File: config.mk
export PLATFORM = asap7
export DESIGN_NAME = mem_bus_arbiter
export DESIGN_NICKNAME = d
export VERILOG_FILES = /design/src/rtl/mem_bus_arbiter_pkg.sv /design/src/rtl/mem_bus_arbiter_lane_unit.sv /design/src/rtl/mem_bus_arbiter.sv
export SDC_FILE = /design/constraint.sdc
export NUM_CORES = 1
export LEC_CHECK = 0
export ABC_AREA = 0
export BUFFER_PORTS_ARGS = -buffer_cell BUFx2_ASAP7_75t_R
export CAP_MARGIN = 5
export CORE_ASPECT_RATIO = 0.6
export CORE_MARGIN = 0.75
export CORE_UTILIZATION = 43
export CORNER = WC
export CTS_BUF_LIST = BUFx8_ASAP7_75t_R BUFx16f_ASAP7_75t_R
export CTS_CLUSTER_DIAMETER = 20
export DETAILED_ROUTE_END_ITERATION = 8
export GPL_TIMING_DRIVEN = 0
export PLACE_DENSITY_LB_ADDON = 0.15
export SKIP_LAST_GASP = 1
export SLEW_MARGIN = 30
export SYNTH_ARGS = -nofsm -noshare
export SYNTH_HDL_FRONTEND = slang
export SYNTH_SLANG_ARGS = --single-unit
File: constraint.sdc
# times in ps, capacitances in fF
create_clock -name clk -period 580 [get_ports clk]
set_input_delay 87 -clock clk [delete_from_list [all_inputs] [get_ports clk]]
set_output_delay 87 -clock clk [all_outputs]
set_load 5 [all_outputs]
File: src/rtl/mem_bus_arbiter_pkg.sv
// Shared definitions for the memory bus arbiter.
//   - Memory-access codes produced by the MEM stage (mem_code).
//   - Exception codes reported on mem_exc alongside mem_ready.
//   - Arbiter FSM state encoding.
// The CPU pipeline and the access coder use the same constants, so any
// change here must be mirrored on the producer side.
package mem_bus_arbiter_pkg;

    localparam logic [3:0] MC_LW   = 4'd0;
    localparam logic [3:0] MC_SW   = 4'd1;
    localparam logic [3:0] MC_LH   = 4'd2;
    localparam logic [3:0] MC_LB   = 4'd3;
    localparam logic [3:0] MC_LHU  = 4'd4;
    localparam logic [3:0] MC_LBU  = 4'd5;
    localparam logic [3:0] MC_SH   = 4'd6;
    localparam logic [3:0] MC_SB   = 4'd7;
    localparam logic [3:0] MC_NONE = 4'd8;

    localparam logic [1:0] EXC_OK   = 2'd0;
    localparam logic [1:0] EXC_ADEL = 2'd1;
    localparam logic [1:0] EXC_ADES = 2'd2;
    localparam logic [1:0] EXC_TMO  = 2'd3;

    typedef enum logic [2:0] {
        ST_IDLE   = 3'd0,
        ST_BUS_D  = 3'd1,
        ST_BUS_I  = 3'd2,
        ST_DONE_D = 3'd3,
        ST_DONE_I = 3'd4
    } state_t;

    // Codes 8..15 all mean "no data access this cycle".
    function automatic logic is_data_req(input logic [3:0] code);
        return (code <= MC_SB);
    endfunction

endpackage

File: src/rtl/mem_bus_arbiter_lane_unit.sv
// mem_lane_unit: combinational byte-lane logic for the data port.
// Ports:
//   code      in  4   memory-access code
//   addr_lo   in  2   low two bits of the byte address
//   wdata     in  32  right-justified store data
//   bus_word  in  32  word returned by the bus
//   be        out 4   byte enables (bit i = lane i, little-endian)
//   wdata_al  out 32  store data replicated onto the addressed lanes
//   misalign  out 1   access violates natural alignment
//   is_store  out 1   code is a store
//   load_val  out 32  selected and extended load result
module mem_lane_unit
    import mem_bus_arbiter_pkg::*;
(
    input  logic [3:0]  code,
    input  logic [1:0]  addr_lo,
    input  logic [31:0] wdata,
    input  logic [31:0] bus_word,
    output logic [3:0]  be,
    output logic [31:0] wdata_al,
    output logic        misalign,
    output logic        is_store,
    output logic [31:0] load_val
);

    function automatic logic [31:0] sext16(input logic signed [15:0] h);
        logic signed [31:0] r;
        r = h;
        return r;
    endfunction

    function automatic logic [31:0] sext8(input logic signed [7:0] b);
        logic signed [31:0] r;
        r = b;
        return r;
    endfunction

    logic [15:0] half_sel;
    logic [7:0]  byte_sel;

    always_comb begin
        half_sel = addr_lo[1] ? bus_word[31:16] : bus_word[15:0];
        case (addr_lo)
            2'd0:    byte_sel = bus_word[7:0];
            2'd1:    byte_sel = bus_word[15:8];
            2'd2:    byte_sel = bus_word[23:16];
            default: byte_sel = bus_word[31:24];
        endcase
    end

    always_comb begin
        be       = 4'b1111;
        wdata_al = 32'd0;
        misalign = 1'b0;
        is_store = 1'b0;
        load_val = bus_word;
        case (code)
            MC_LW: begin
                misalign = (addr_lo != 2'd0);
            end
            MC_SW: begin
                is_store = 1'b1;
                wdata_al = wdata;
                misalign = (addr_lo != 2'd0);
            end
            MC_LH: begin
                misalign = addr_lo[0];
                load_val = sext16(half_sel);
            end
            MC_LHU: begin
                misalign = addr_lo[0];
                load_val = {16'd0, half_sel};
            end
            MC_LB: begin
                load_val = sext8(byte_sel);
            end
            MC_LBU: begin
                load_val = {24'd0, byte_sel};
            end
            MC_SH: begin
                is_store = 1'b1;
                misalign = addr_lo[0];
                be       = addr_lo[1] ? 4'b1100 : 4'b0011;
                wdata_al = {2{wdata[15:0]}};
            end
            MC_SB: begin
                is_store = 1'b1;
                be       = 4'b0001 << addr_lo;
                wdata_al = {4{wdata[7:0]}};
            end
            default: begin
                be = 4'b1111;
            end
        endcase
    end

endmodule

File: src/rtl/mem_bus_arbiter.sv
// mem_bus_arbiter: shares one memory bus between the instruction-fetch
// port and the data port. Data requests take priority. Each transaction
// runs a req/ack handshake with a timeout; misaligned data accesses are
// rejected without touching the bus.
// Ports:
//   clk, reset (async, active-low)
//   if_req/if_addr            fetch request (level, held until if_ready)
//   if_rdata/if_ready         fetch result, one-cycle pulse
//   mem_code/mem_addr/mem_wdata  data request (code 0..7 = access)
//   mem_rdata/mem_ready/mem_exc  data result, one-cycle pulse
//   bus_req/bus_we/bus_addr/bus_be/bus_wdata  bus request side
//   bus_rdata/bus_ack         bus response side
module mem_bus_arbiter
    import mem_bus_arbiter_pkg::*;
#(
    parameter int TIMEOUT = 16,
    parameter int CNT_W   = 5
)
(
    input  logic        clk,
    input  logic        reset,
    input  logic        if_req,
    input  logic [31:0] if_addr,
    output logic [31:0] if_rdata,
    output logic        if_ready,
    input  logic [3:0]  mem_code,
    input  logic [31:0] mem_addr,
    input  logic [31:0] mem_wdata,
    output logic [31:0] mem_rdata,
    output logic        mem_ready,
    output logic [1:0]  mem_exc,
    output logic        bus_req,
    output logic        bus_we,
    output logic [31:0] bus_addr,
    output logic [3:0]  bus_be,
    output logic [31:0] bus_wdata,
    input  logic [31:0] bus_rdata,
    input  logic        bus_ack
);

    localparam logic [CNT_W-1:0] CNT_LAST = CNT_W'(TIMEOUT - 1);

    state_t            state_q, state_d;
    logic [CNT_W-1:0]  cnt_q, cnt_d;
    logic [31:0]       addr_q, addr_d;
    logic              we_q, we_d;
    logic [3:0]        be_q, be_d;
    logic [31:0]       wdata_q, wdata_d;
    logic [3:0]        code_q, code_d;
    logic [31:0]       rdata_q, rdata_d;
    logic [1:0]        exc_q, exc_d;

    logic              in_idle;
    logic              in_bus;
    logic              data_pending;
    logic [3:0]        lane_code;
    logic [1:0]        lane_alo;
    logic [3:0]        lane_be;
    logic [31:0]       lane_wdata;
    logic              lane_misalign;
    logic              lane_is_store;
    logic [31:0]       lane_load;

    assign in_idle      = (state_q == ST_IDLE);
    assign in_bus       = (state_q == ST_BUS_D) || (state_q == ST_BUS_I);
    assign data_pending = is_data_req(mem_code);

    // One lane unit serves both phases: in IDLE it decodes the live request
    // (enables, store alignment, misalign check); during BUS_D it extends
    // the returning word using the latched code and address.
    assign lane_code = in_idle ? mem_code      : code_q;
    assign lane_alo  = in_idle ? mem_addr[1:0] : addr_q[1:0];

    mem_lane_unit u_lane (
        .code     (lane_code),
        .addr_lo  (lane_alo),
        .wdata    (mem_wdata),
        .bus_word (bus_rdata),
        .be       (lane_be),
        .wdata_al (lane_wdata),
        .misalign (lane_misalign),
        .is_store (lane_is_store),
        .load_val (lane_load)
    );

    // State register and timeout counter
    always_ff @(posedge clk or negedge reset) begin
        if (!reset) begin
            state_q <= ST_IDLE;
            cnt_q   <= '0;
        end else begin
            state_q <= state_d;
            cnt_q   <= cnt_d;
        end
    end

    // Next-state logic
    always_comb begin
        state_d = state_q;
        case (state_q)
            ST_IDLE: begin
                if (data_pending) begin
                    state_d = lane_misalign ? ST_DONE_D : ST_BUS_D;
                end else if (if_req) begin
                    state_d = ST_BUS_I;
                end
            end
            ST_BUS_D: begin
                if (bus_ack || (cnt_q == CNT_LAST)) begin
                    state_d = ST_DONE_D;
                end
            end
            ST_BUS_I: begin
                if (bus_ack || (cnt_q == CNT_LAST)) begin
                    state_d = ST_DONE_I;
                end
            end
            default: state_d = ST_IDLE;
        endcase
    end

    // Counter and transaction registers
    always_comb begin
        cnt_d   = '0;
        addr_d  = addr_q;
        we_d    = we_q;
        be_d    = be_q;
        wdata_d = wdata_q;
        code_d  = code_q;
        rdata_d = rdata_q;
        exc_d   = exc_q;
        case (state_q)
            ST_IDLE: begin
                if (data_pending) begin
                    addr_d  = mem_addr;
                    code_d  = mem_code;
                    rdata_d = 32'd0;
                    if (lane_misalign) begin
                        exc_d = lane_is_store ? EXC_ADES : EXC_ADEL;
                    end else begin
                        exc_d   = EXC_OK;
                        we_d    = lane_is_store;
                        be_d    = lane_be;
                        wdata_d = lane_wdata;
                    end
                end else if (if_req) begin
                    addr_d  = if_addr;
                    code_d  = MC_LW;
                    we_d    = 1'b0;
                    be_d    = 4'b1111;
                    wdata_d = 32'd0;
                    rdata_d = 32'd0;
                    exc_d   = EXC_OK;
                end
            end
            ST_BUS_D, ST_BUS_I: begin
                cnt_d = cnt_q + 1'b1;
                if (bus_ack) begin
                    if (state_q == ST_BUS_I) begin
                        rdata_d = bus_rdata;
                    end else begin
                        rdata_d = we_q ? 32'd0 : lane_load;
                    end
                end else if (cnt_q == CNT_LAST) begin
                    rdata_d = 32'd0;
                    exc_d   = EXC_TMO;
                end
            end
            default: ;
        endcase
    end

    always_ff @(posedge clk) begin
        addr_q  <= addr_d;
        we_q    <= we_d;
        be_q    <= be_d;
        wdata_q <= wdata_d;
        code_q  <= code_d;
        rdata_q <= rdata_d;
        exc_q   <= exc_d;
    end

    // Outputs: derived from state so reset clears them immediately
    always_comb begin
        bus_req   = in_bus;
        bus_we    = in_bus ? we_q : 1'b0;
        bus_addr  = in_bus ? {addr_q[31:2], 2'b00} : 32'd0;
        bus_be    = in_bus ? be_q : 4'b0000;
        bus_wdata = (in_bus && we_q) ? wdata_q : 32'd0;
        mem_ready = (state_q == ST_DONE_D);
        mem_rdata = mem_ready ? rdata_q : 32'd0;
        mem_exc   = mem_ready ? exc_q : EXC_OK;
        if_ready  = (state_q == ST_DONE_I);
        if_rdata  = if_ready ? rdata_q : 32'd0;
    end

endmodule

==> results of run 1 <==
-- power by group through the flow --
| stage | Clock [mW] | Combinational [mW] | Sequential (mW) |
|---|---|---|---|
| floorplan | 0 | 0.679 | 0.367 |
| global placement | 0 | 0.849 | 0.374 |
| detailed placement | 0 | 0.852 | 0.374 |
| CTS | 0.265 | 0.901 | 0.368 |
| global route | 0.273 | 0.965 | 0.372 |
| finish | 0.264 | 0.926 | 0.367 |
-- synthesized netlist by cell type (all sizes together) (2+ instances only) --
| cell | count | area (um2) |
|---|---|---|
| OA21 | 25 | 2.55 |
| AND3 | 53 | 4.65 |
| AOI211 | 3 | 0.525 |
| AO221 | 39 | 5.70 |
| AO211 | 2 | 0.467 |
| OR2 | 5 | 0.437 |
| OAI21 | 2 | 0.233 |
| OA211 | 41 | 4.78 |
| OR3 | 11 | 0.962 |
| DFFASRHQN | 8 | 3.03 |
| AND4 | 7 | 0.744 |
| AO22 | 41 | 5.76 |
| INV | 118 | 5.16 |
| AND2 | 24 | 2.10 |
| DFFHQN | 107 | 31.2 |
| NAND2 | 48 | 4.26 |
| AOI21 | 35 | 4.08 |
| AO32 | 3 | 0.350 |
| AO222 | 8 | 1.40 |
| XOR2 | 3 | 0.481 |
| AO21 | 49 | 4.30 |
| BUF | 69 | 5.67 |
| NOR2 | 105 | 9.19 |
-- final cells by class --
class | instances | area share
Timing Repair Buffer | 290 | 0.166
Inverter | 118 | 0.0392
Clock buffer | 19 | 0.0440
Tap cell | 86 | 0.0190
Clock inverter | 13 | 0.00619
Tie cell | 10 | 0.00331
Buffer | 68 | 0.0519
Sequential cell | 115 | 0.259
Multi-Input combinational cell | 512 | 0.411
-- layout by cell type (no fill, tap or decap), types with 24 or more instances in the layout --
| master | Yosys | routed |
|---|---|---|
| BUFx3_ASAP7_75t_R | 6 | 43 |
| OA21x2_ASAP7_75t_R | 25 | 25 |
| INVx1_ASAP7_75t_R | 118 | 120 |
| BUFx2_ASAP7_75t_R | 55 | 289 |
| AOI21x1_ASAP7_75t_R | 35 | 35 |
| NAND2x1_ASAP7_75t_R | 47 | 47 |
| AND2x2_ASAP7_75t_R | 24 | 24 |
| AO21x1_ASAP7_75t_R | 48 | 48 |
| AO221x1_ASAP7_75t_R | 38 | 38 |
| AO22x2_ASAP7_75t_R | 26 | 26 |
| DFFHQNx1_ASAP7_75t_R | 107 | 107 |
| OA211x2_ASAP7_75t_R | 41 | 41 |
| NOR2x1_ASAP7_75t_R | 105 | 105 |
| AND3x1_ASAP7_75t_R | 52 | 51 |
-- timing repair --
item                                    CTS  global route
gates cloned                              0             3
hold endpoints to repair                  8             0
hold buffers                              2             0
pin swaps                                 2             4
endpoints found under the setup margin  129           137
resized for setup                        62            19
setup buffers                             8             7
-- metal layers --
metal | global-route usage | vias up | wire length (um)
M7 | 0 | - | 0
M6 | 0 | 0 | 0
M4 | 0.0601 | 173 | 412
M1 | - | 3429 | -
M2 | 0.313 | 4580 | 1260
M3 | 0.176 | 755 | 1040
M5 | 0.0387 | 0 | 127
-- kinds of logic after synthesis --
family,count (synthesis)
flops,115
simple gates,256
buf+inv,187
xor+xnor,3
compound gates,252
other cells,2
-- how the worst max path moves through the flow --
| stage | end | slack, ps | cells after the start |
|---|---|---|---|
| finish | bus_addr[22] | 5 | 7 |
| global route | bus_addr[27] | -16 | 7 |
| CTS | wdata_q[11] | -12 | 10 |
| detailed placement | bus_we | -2 | 8 |
| global placement | bus_we | -1 | 8 |
| floorplan | bus_wdata[25] | 54 | 7 |
-- flip-flops by register name (all words and copies together), names as in the netlist --
signal / cells
state_q: 3
code_q: 4
exc_q: 2
rdata_q: 32
we_q: 1
addr_q: 32
be_q: 4
wdata_q: 32
cnt_q: 5
-- stage by stage --
step / setup TNS (ps) / area (um2) / power [mW] / setup WS, ps
after global routing: -561 / 132 / 1.61 / -15.6
after detailed placement: -3.75 / 122 / 1.23 / -2.21
final: 0 / 132 / 1.56 / 4.96
after floorplan: 0 / 99.6 / 1.05 / 53.6
after global placement: -1.10 / 122 / 1.22 / -1.10
after CTS: -338 / 131 / 1.53 / -12.4
==> flow_summary.toml, run 1 <==
[pwr]
sequential_fraction_of_design_power = 0.236
internal_power_mw = 0.890
power_switching_share = 0.427
p_leak_nw = 1770
max-vdd-ir-drop_mv = 4.60
power_switching_mw = 0.666
clk_pwr_share = 0.170
combPwrFrac = 0.595
power.density_nw_per_um2 = 11800

[die]
start_util = 0.436
die_x_um = 21.1
num_rows = 43
die_h_um = 13.3
core_um2 = 228
die_area_um2 = 280
io_pins = 274

[setup_path]
critical_path.slowest_cell = "DFFASRHQNx1_ASAP7_75t_R"
setup.worst_path.end_class = "output pin"
critPathArrivalTime_ps = 488
timing.critical_path.required_ps = 493
crit_type = "reg -> out"
timing.critical_path.from_type = "flop"
timing.rr.end = "wdata_q[24]"
setup.reg_to_reg.worst_slack_ps = 9
dominant_delay_contributor_by_cell_family_on_the_critical_path = "buffers and inverters"
rr_worst_depth = 10
crit-reg2reg-launch = "state_q[1]"
crit_path_max_fanout = 10
crit_path_cell_trace = "BUFx6f > XOR2x2 > NAND2x2 > BUFx3 > BUFx2 > NOR2x1 > BUFx2"
cpMostUsedCell = "BUFx2_ASAP7_75t_R"
cp_num_buf_inv = 4
timing.critical_path.slowest_cell_delay_ps = 90
crit_start = "state_q[0]"

[min_path]
whs_path_depth = 2
hp-class = "in -> reg"
min_to = "wdata_q[6]"
timing.hold.worst.start = "mem_wdata[6]"

[logic_synthesis]
synth_comb_area_leader = "compound AO/OA/AOI/OAI gates"
post_synth_and_or_nand_nor_area_fraction = 0.231
share_of_the_yosys_chip_area_belonging_to_registers = 0.345
synth_fa_ha_area_frac = 0
synth_area_per_cell_um2 = 0.122
syn_area_um2 = 99.3
syn_inst = 815
yosys.cell_types.count = 41
asyncSetResetFlopFracSynth = 0.0696
synth-compound-area-share = 0.310
synthesis.yosys.warnings = 1
synth_top_flop_cell = "DFFHQNx1_ASAP7_75t_R"
ys_ff_latch = 115
xor_xnor_share_of_the_synthesized_area = 0.00485

[cts]
cts_inserted_buffers = 17
clkTransAtPathRegs_ps = 18
clock_path_buffers = 2
clock-root-buffer = "BUFx8_ASAP7_75t_R"
tritoncts = "done"
cts.sinks = 115
htreeDepth = 4
clkLatencyLatePin_ps = 111

[route]
postRouteAntennaNets = 0
drtIter0Drc = 241
detail_route.first_pass.iterations = 4
vias_per_cell = 7.26
routed_wire_length_per_instance_um = 2.30
route.vias.total = 8937
detail_route.drc_violations = 0
routed_wl_um = 2840

[timing]
post_route_minimum_period_ps = 575
hold-worst-slack_ps = 13.3
slew_violations = 0
fmax_mhz = 1740
rsz0062_at_grt = "true"
timing.clock.skew_ps = 7.47
maxSlewHeadroom = 0.574
timing_hold_violations_final = 0
timing.final.setup_violations = 0
layout_worst_path_cycle_share = 0.991
worst_slew_pin_slew_ps = 136

[layout]
sequential_cell_area_um2 = 34.2
drive_above_1_share = 0.466
layout-area-overhead-vs-synth_pct = 33.0
fillers = 1286
final_util = 0.580
num-nets-final = 1268
antenna_cells_inserted = 0
instances_no_fill = 1231
multi_input_area_um2 = 54.3

[global_routing]
via_count_of_the_first_global_routing_pass = 8009
grt_start_max_net_pins = 17
grt_overall_usage = 0.119
globalRouteOverflowTotal = 0
global_route_wire_length_before_repair_um = 4210

[job]
max-cap-violations = 0

[outcome]
outcome = "complete, no violations"

[placed_design]
dp_hpwl_um = 2200
numPortBuffers = 271
routability_driven_placement_congestion_ratio = 0.570
place_inst = 1180
Note: power is estimated with default switching activity, not from simulation.
==> run 2, diff against run 1 <==
Settings changed: RECOVER_POWER from default to 50, REMOVE_ABC_BUFFERS from default to 1.
==> run 2 against run 1 <==
The run now ends with negative setup slack unresolved. Clock-buffer cell count rose by 3. Global-route usage decreased by 0.48 points. Clock power rose by 4%. Non-clock buffer count down 6. Critical endpoint is now wdata_q[10]. Utilization up 1.4 points. Sequential share of layout area fell by 0.61 points. Worst setup slack got worse by 20 ps. Power increased by 4.2%.
==> flow_summary.toml, run 2 (synthesized netlist as in run 1, its figures left out) <==
[die]
core_um2 = 228
start_util = 0.436
die_h_um = 13.3
die_x_um = 21.1
io_pins = 274
num_rows = 43
die_area_um2 = 280

[setup_path]
critical_path.slowest_cell = "DFFASRHQNx1_ASAP7_75t_R"
setup.worst_path.end_class = "flop"
timing.critical_path.from_type = "flop"
dominant_delay_contributor_by_cell_family_on_the_critical_path = "buffers and inverters"
cp_num_buf_inv = 5
critPathArrivalTime_ps = 697
cpMostUsedCell = "BUFx3_ASAP7_75t_R"
crit_path_max_fanout = 10
crit_type = "reg -> reg"
timing.critical_path.required_ps = 682
crit_path_cell_trace = "BUFx3 > AND4x2 > AOI21x1 > BUFx3 > AO22x2 > AND2x2 > AND3x4 > BUFx4f > BUFx6f > BUFx3 > AO22x2"
timing.critical_path.slowest_cell_delay_ps = 105

[timing]
worst_slew_pin_slew_ps = 166
post_route_minimum_period_ps = 595
maxSlewHeadroom = 0.481
rsz0062_at_grt = "true"
timing_hold_violations_final = 0
timing.final.ws_setup_ps = -15.2
timing.final.setup_violations = 37
timing.clock.skew_ps = 8.12
layout_worst_path_cycle_share = 1.03
fmax_mhz = 1680
slew_violations = 0

[layout]
multi_input_area_um2 = 55.3
mostFrequentLayoutCells = "BUFx2_ASAP7_75t_R (234), INVx1_ASAP7_75t_R (115), DFFHQNx1_ASAP7_75t_R (107)"
drive_above_1_share = 0.475
antenna_cells_inserted = 0
sequential_cell_area_um2 = 34.2
layout-area-overhead-vs-synth_pct = 36.2
final_util = 0.594
leading_cell_type_in_the_layout_fill_and_taps_excluded = "BUFx2_ASAP7_75t_R"
num-nets-final = 1264
largestRegisters = "addr_q: 32 flops, rdata_q: 32 flops, wdata_q: 32 flops"
fillers = 1261

[pwr]
power_switching_mw = 0.676
power.density_nw_per_um2 = 12000
max-vdd-ir-drop_mv = 5.08
sequential_fraction_of_design_power = 0.227
clk_pwr_share = 0.169
p_leak_nw = 1860
combPwrFrac = 0.604
internal_power_mw = 0.945
power_switching_share = 0.417

[placed_design]
routability_driven_placement_congestion_ratio = 0.551
numPortBuffers = 271
dp_hpwl_um = 1950
placement.setup.worst_slack_ps = -156

[cts]
clkLatencyLatePin_ps = 111
clkTransAtPathRegs_ps = 18
clock_path_buffers = 2
cts.sinks = 115
htreeDepth = 4
tritoncts = "done"
clock-root-buffer = "BUFx8_ASAP7_75t_R"
cts_inserted_buffers = 17

[route]
routed_wl_um = 2660
drtIter0Drc = 186
postRouteAntennaNets = 0
detail_route.first_pass.iterations = 4
routed_wire_length_per_instance_um = 2.17
detail_route.drc_violations = 0
route.vias.total = 8883
vias_per_cell = 7.24

[job]
max-cap-violations = 0

[global_routing]
global_route_wire_length_before_repair_um = 4080
globalRouteOverflowTotal = 0
grt_start_max_net_pins = 42
via_count_of_the_first_global_routing_pass = 8044
grt_overall_usage = 0.114

[outcome]
outcome = "finished, violations left"
failed_checks = "negative setup slack"

[min_path]
hp-class = "in -> reg"
-- run 2: worst paths after layout --
path,start,end,slack (ps),cells after the start
min in group asynchronous,reset,cnt_q[3],24,3
min,mem_wdata[7],wdata_q[7],11,2
min reg2reg,addr_q[1],addr_q[1],80,1
max reg2reg,state_q[0],wdata_q[10],-15,11
max in group asynchronous,reset,cnt_q[1],526,3
max,state_q[0],wdata_q[10],-15,11
-- run 2: power groups by stage --
stage | clock, mW | sequential [mW] | combinational (mW)
global route | 0.284 | 0.373 | 1.02
CTS | 0.277 | 0.368 | 0.926
finish | 0.274 | 0.368 | 0.981
floorplan | 0 | 0.373 | 0.614
global placement | 0 | 0.382 | 0.787
detailed placement | 0 | 0.380 | 0.839
-- run 2: final cells by class --
cell class | instances | share of cell area
clock buffer | 22 | 0.0468
clock inverter | 10 | 0.00464
inverter | 118 | 0.0398
multi-input combinational | 514 | 0.409
sequential | 115 | 0.253
tap | 86 | 0.0186
tie | 10 | 0.00324
timing repair buffer | 352 | 0.225
-- run 2: timing repair --
item | 4_1_cts | 5_1_grt
endpoints found under the setup margin | 195 | 116
cloned | 3 | 3
hold endpoints to repair | 8 | 0
pin swaps | 7 | 4
setup buffers | 35 | 6
gates resized for setup | 82 | 42
hold buffers | 2 | 0
-- run 2: metrics by stage --
| step | hold WS (ps) | area, um2 | total power, mW | std cells | setup TNS, ps |
|---|---|---|---|---|---|
| floorplan | 58.8 | 93.9 | 0.987 | 754 | -47710 |
| detailed placement | 78.9 | 121 | 1.22 | 1154 | -12661 |
| CTS | 7.95 | 133 | 1.57 | 1219 | -371 |
| global route | 7.04 | 135 | 1.68 | 1227 | -791 |
| global placement | 78.7 | 116 | 1.17 | 1111 | -82920 |
| finish | 11.2 | 135 | 1.62 | 1227 | -247 |
-- run 2: worst reg2reg max path: stages, from the launching register on --
cell and delay, ps:
DFFASRHQNx1_ASAP7_75t_R 105, BUFx3_ASAP7_75t_R 61, AND4x2_ASAP7_75t_R 74, AOI21x1_ASAP7_75t_R 25, BUFx3_ASAP7_75t_R 42, AO22x2_ASAP7_75t_R 48, AND2x2_ASAP7_75t_R 36, AND3x4_ASAP7_75t_R 48
BUFx4f_ASAP7_75t_R 38, BUFx6f_ASAP7_75t_R 33, BUFx3_ASAP7_75t_R 35, AO22x2_ASAP7_75t_R 41
-- run 2: layer usage --
layer	vias to the layer above	wire length, um	track usage
M7	-	0	0
M6	0	0	0
M3	703	1030	0.174
M2	4580	1150	0.295
M1	3424	-	-
M4	176	355	0.0529
M5	0	133	0.0426
==> run 3, diff against run 2 <==
Settings changed: CORE_UTILIZATION 43 to 50.
==> run 3 against run 2 <==
The run still ends with negative setup slack unresolved. Sequential power about the same. Global-route usage up 1.9 points. Sequential share of layout area fell by 0.71 points. Critical path depth fell by 2. Critical path type is now reg -> out. Largest power group unchanged. Highest routed layer unchanged.
==> flow_summary.toml, run 3 (synthesized netlist as in run 1, its figures left out) <==
[die]
die_area_um2 = 244
die_x_um = 19.7
io_pins = 274
die_h_um = 12.4
core_um2 = 196
start_util = 0.507
num_rows = 40

[job]
max-cap-violations = 0

[pwr]
p_leak_nw = 1960
design_power_total_mw = 1.69
power.density_nw_per_um2 = 12100
max-vdd-ir-drop_mv = 5.00

[route]
routed_wl_um = 2760
vias_per_cell = 7.31
route.vias.total = 9076
detail_route.first_pass.iterations = 4
drtIter0Drc = 257
postRouteAntennaNets = 0
routed_wire_length_per_instance_um = 2.22
detail_route.drc_violations = 0

[global_routing]
global_route_wire_length_before_repair_um = 4130
via_count_of_the_first_global_routing_pass = 8237
grt_overall_usage = 0.133
grt_start_max_net_pins = 42
globalRouteOverflowTotal = 0

[timing]
post_route_minimum_period_ps = 605
slew_violations = 0
timing.final.ws_setup_ps = -24.6
fmax_mhz = 1650
timing.clock.skew_ps = 9.76
layout_worst_path_cycle_share = 1.04
maxSlewHeadroom = 0.492
timing_hold_violations_final = 0
timing.final.setup_violations = 50
worst_slew_pin_slew_ps = 163
rsz0062_at_grt = "true"

[placed_design]
dp_hpwl_um = 1870
place_inst = 1143
placement.setup.worst_slack_ps = -174
numPortBuffers = 271
routability_driven_placement_congestion_ratio = 0.568

[setup_path]
crit-reg2reg-launch = "state_q[0]"
timing.critical_path.required_ps = 493
crit_path_max_fanout = 7
timing.rr.end = "rdata_q[14]"
timing.critical_path.from_type = "flop"
crit_type = "reg -> out"
setup.worst_path.end_class = "output pin"
critPathArrivalTime_ps = 518
rr_worst_depth = 10
setup.reg_to_reg.worst_slack_ps = 0.6

[layout]
drive_above_1_share = 0.491
mostFrequentLayoutCells = "BUFx2_ASAP7_75t_R (247), INVx1_ASAP7_75t_R (115), DFFHQNx1_ASAP7_75t_R (107)"
largestRegisters = "addr_q: 32 flops, rdata_q: 32 flops, wdata_q: 32 flops"
final_util = 0.710
instances_no_fill = 1241
layout-area-overhead-vs-synth_pct = 40.1
antenna_cells_inserted = 0
num-nets-final = 1284
leading_cell_type_in_the_layout_fill_and_taps_excluded = "BUFx2_ASAP7_75t_R"

[min_path]
timing.hold.worst.start = "mem_wdata[2]"
hp-class = "in -> reg"
whs_path_depth = 2
min_to = "wdata_q[2]"

[outcome]
outcome = "finished, violations left"
failed_checks = "negative setup slack"

[cts]
tritoncts = "done"
clkTransAtPathRegs_ps = 18
cts.sinks = 115
cts_inserted_buffers = 17
clkLatencyLatePin_ps = 112
clock-root-buffer = "BUFx8_ASAP7_75t_R"
clock_path_buffers = 2
htreeDepth = 4
[run 3: changes by cell type in the layout (fill, tap and decap cells not counted), sizes merged]
cell | previous run | this run
AND4 | 7 | 8
AO21 | 49 | 52
BUF | 374 | 390
[run 3: per-stage QoR]
stage / TNS [ps] / hold WS [ps] / instance area, um2
floorplan: -47710 / 58.8 / 93.9
global placement: -80525 / 78.2 / 116
detailed placement: -17218 / 79.1 / 121
CTS: -557 / 10.8 / 136
global route: -1624 / 9.90 / 139
finish: -655 / 13.2 / 139
[run 3: metal layers]
metal | vias to the layer above | wire [um] | global-route usage | part of all wire
M1 | 3472 | - | - | -
M2 | 4634 | 1050 | 0.338 | 0.38
M3 | 789 | 1110 | 0.221 | 0.40
M4 | 181 | 456 | 0.0583 | 0.17
M5 | 0 | 144 | 0.0408 | 0.052
M6 | 0 | 0 | 0 | 0
M7 | - | 0 | 0 | 0
[run 3: report_power, final]
group          switching [mW]  total (mW)  internal, mW
sequential             0.0522       0.368         0.315
clock                  0.0938       0.294         0.200
combinational           0.558        1.02         0.464
[run 3: timing repair]
item,CTS,global route
setup endpoints to repair,196,160
cloned,9,4
hold buffers,2,0
setup buffers,42,22
gates resized for setup,99,59
endpoints found under the hold margin,8,0
pin swaps,11,21
[run 3: cell type report]
type / count / area, um2
clock buffers: 23 / 6.79
clock inverters: 9 / 0.729
fillers: 1036 / 56.9
inverters: 118 / 5.39
multi-input cells: 518 / 56.2
flip-flops and latches: 115 / 34.2
well taps: 80 / 2.33
tie cells: 10 / 0.437
repair buffers: 367 / 32.8
repair inverters: 1 / 0.102
[run 3: how the worst max path moves through the flow]
stage / from / to / slack, ps / cells past startpoint
after floorplan: mem_code[3] / rdata_q[7] / -427 / 5
final: state_q[1] / bus_wdata[4] / -25 / 9
after CTS: state_q[1] / bus_wdata[14] / -22 / 9
after detailed placement: state_q[2] / wdata_q[21] / -174 / 9
after global routing: state_q[0] / bus_wdata[11] / -38 / 9
after global placement: mem_code[3] / rdata_q[7] / -657 / 6
[run 3: worst max-delay path: stages, from the launching register on]
cell and delay, ps:
DFFASRHQNx1_ASAP7_75t_R 96, BUFx3_ASAP7_75t_R 39, XOR2x2_ASAP7_75t_R 59, NAND2x2_ASAP7_75t_R 24, BUFx12f_ASAP7_75t_R 31, BUFx12f_ASAP7_75t_R 27
INVx11_ASAP7_75t_R 14, BUFx16f_ASAP7_75t_R 31, AND3x1_ASAP7_75t_R 40, BUFx3_ASAP7_75t_R 39
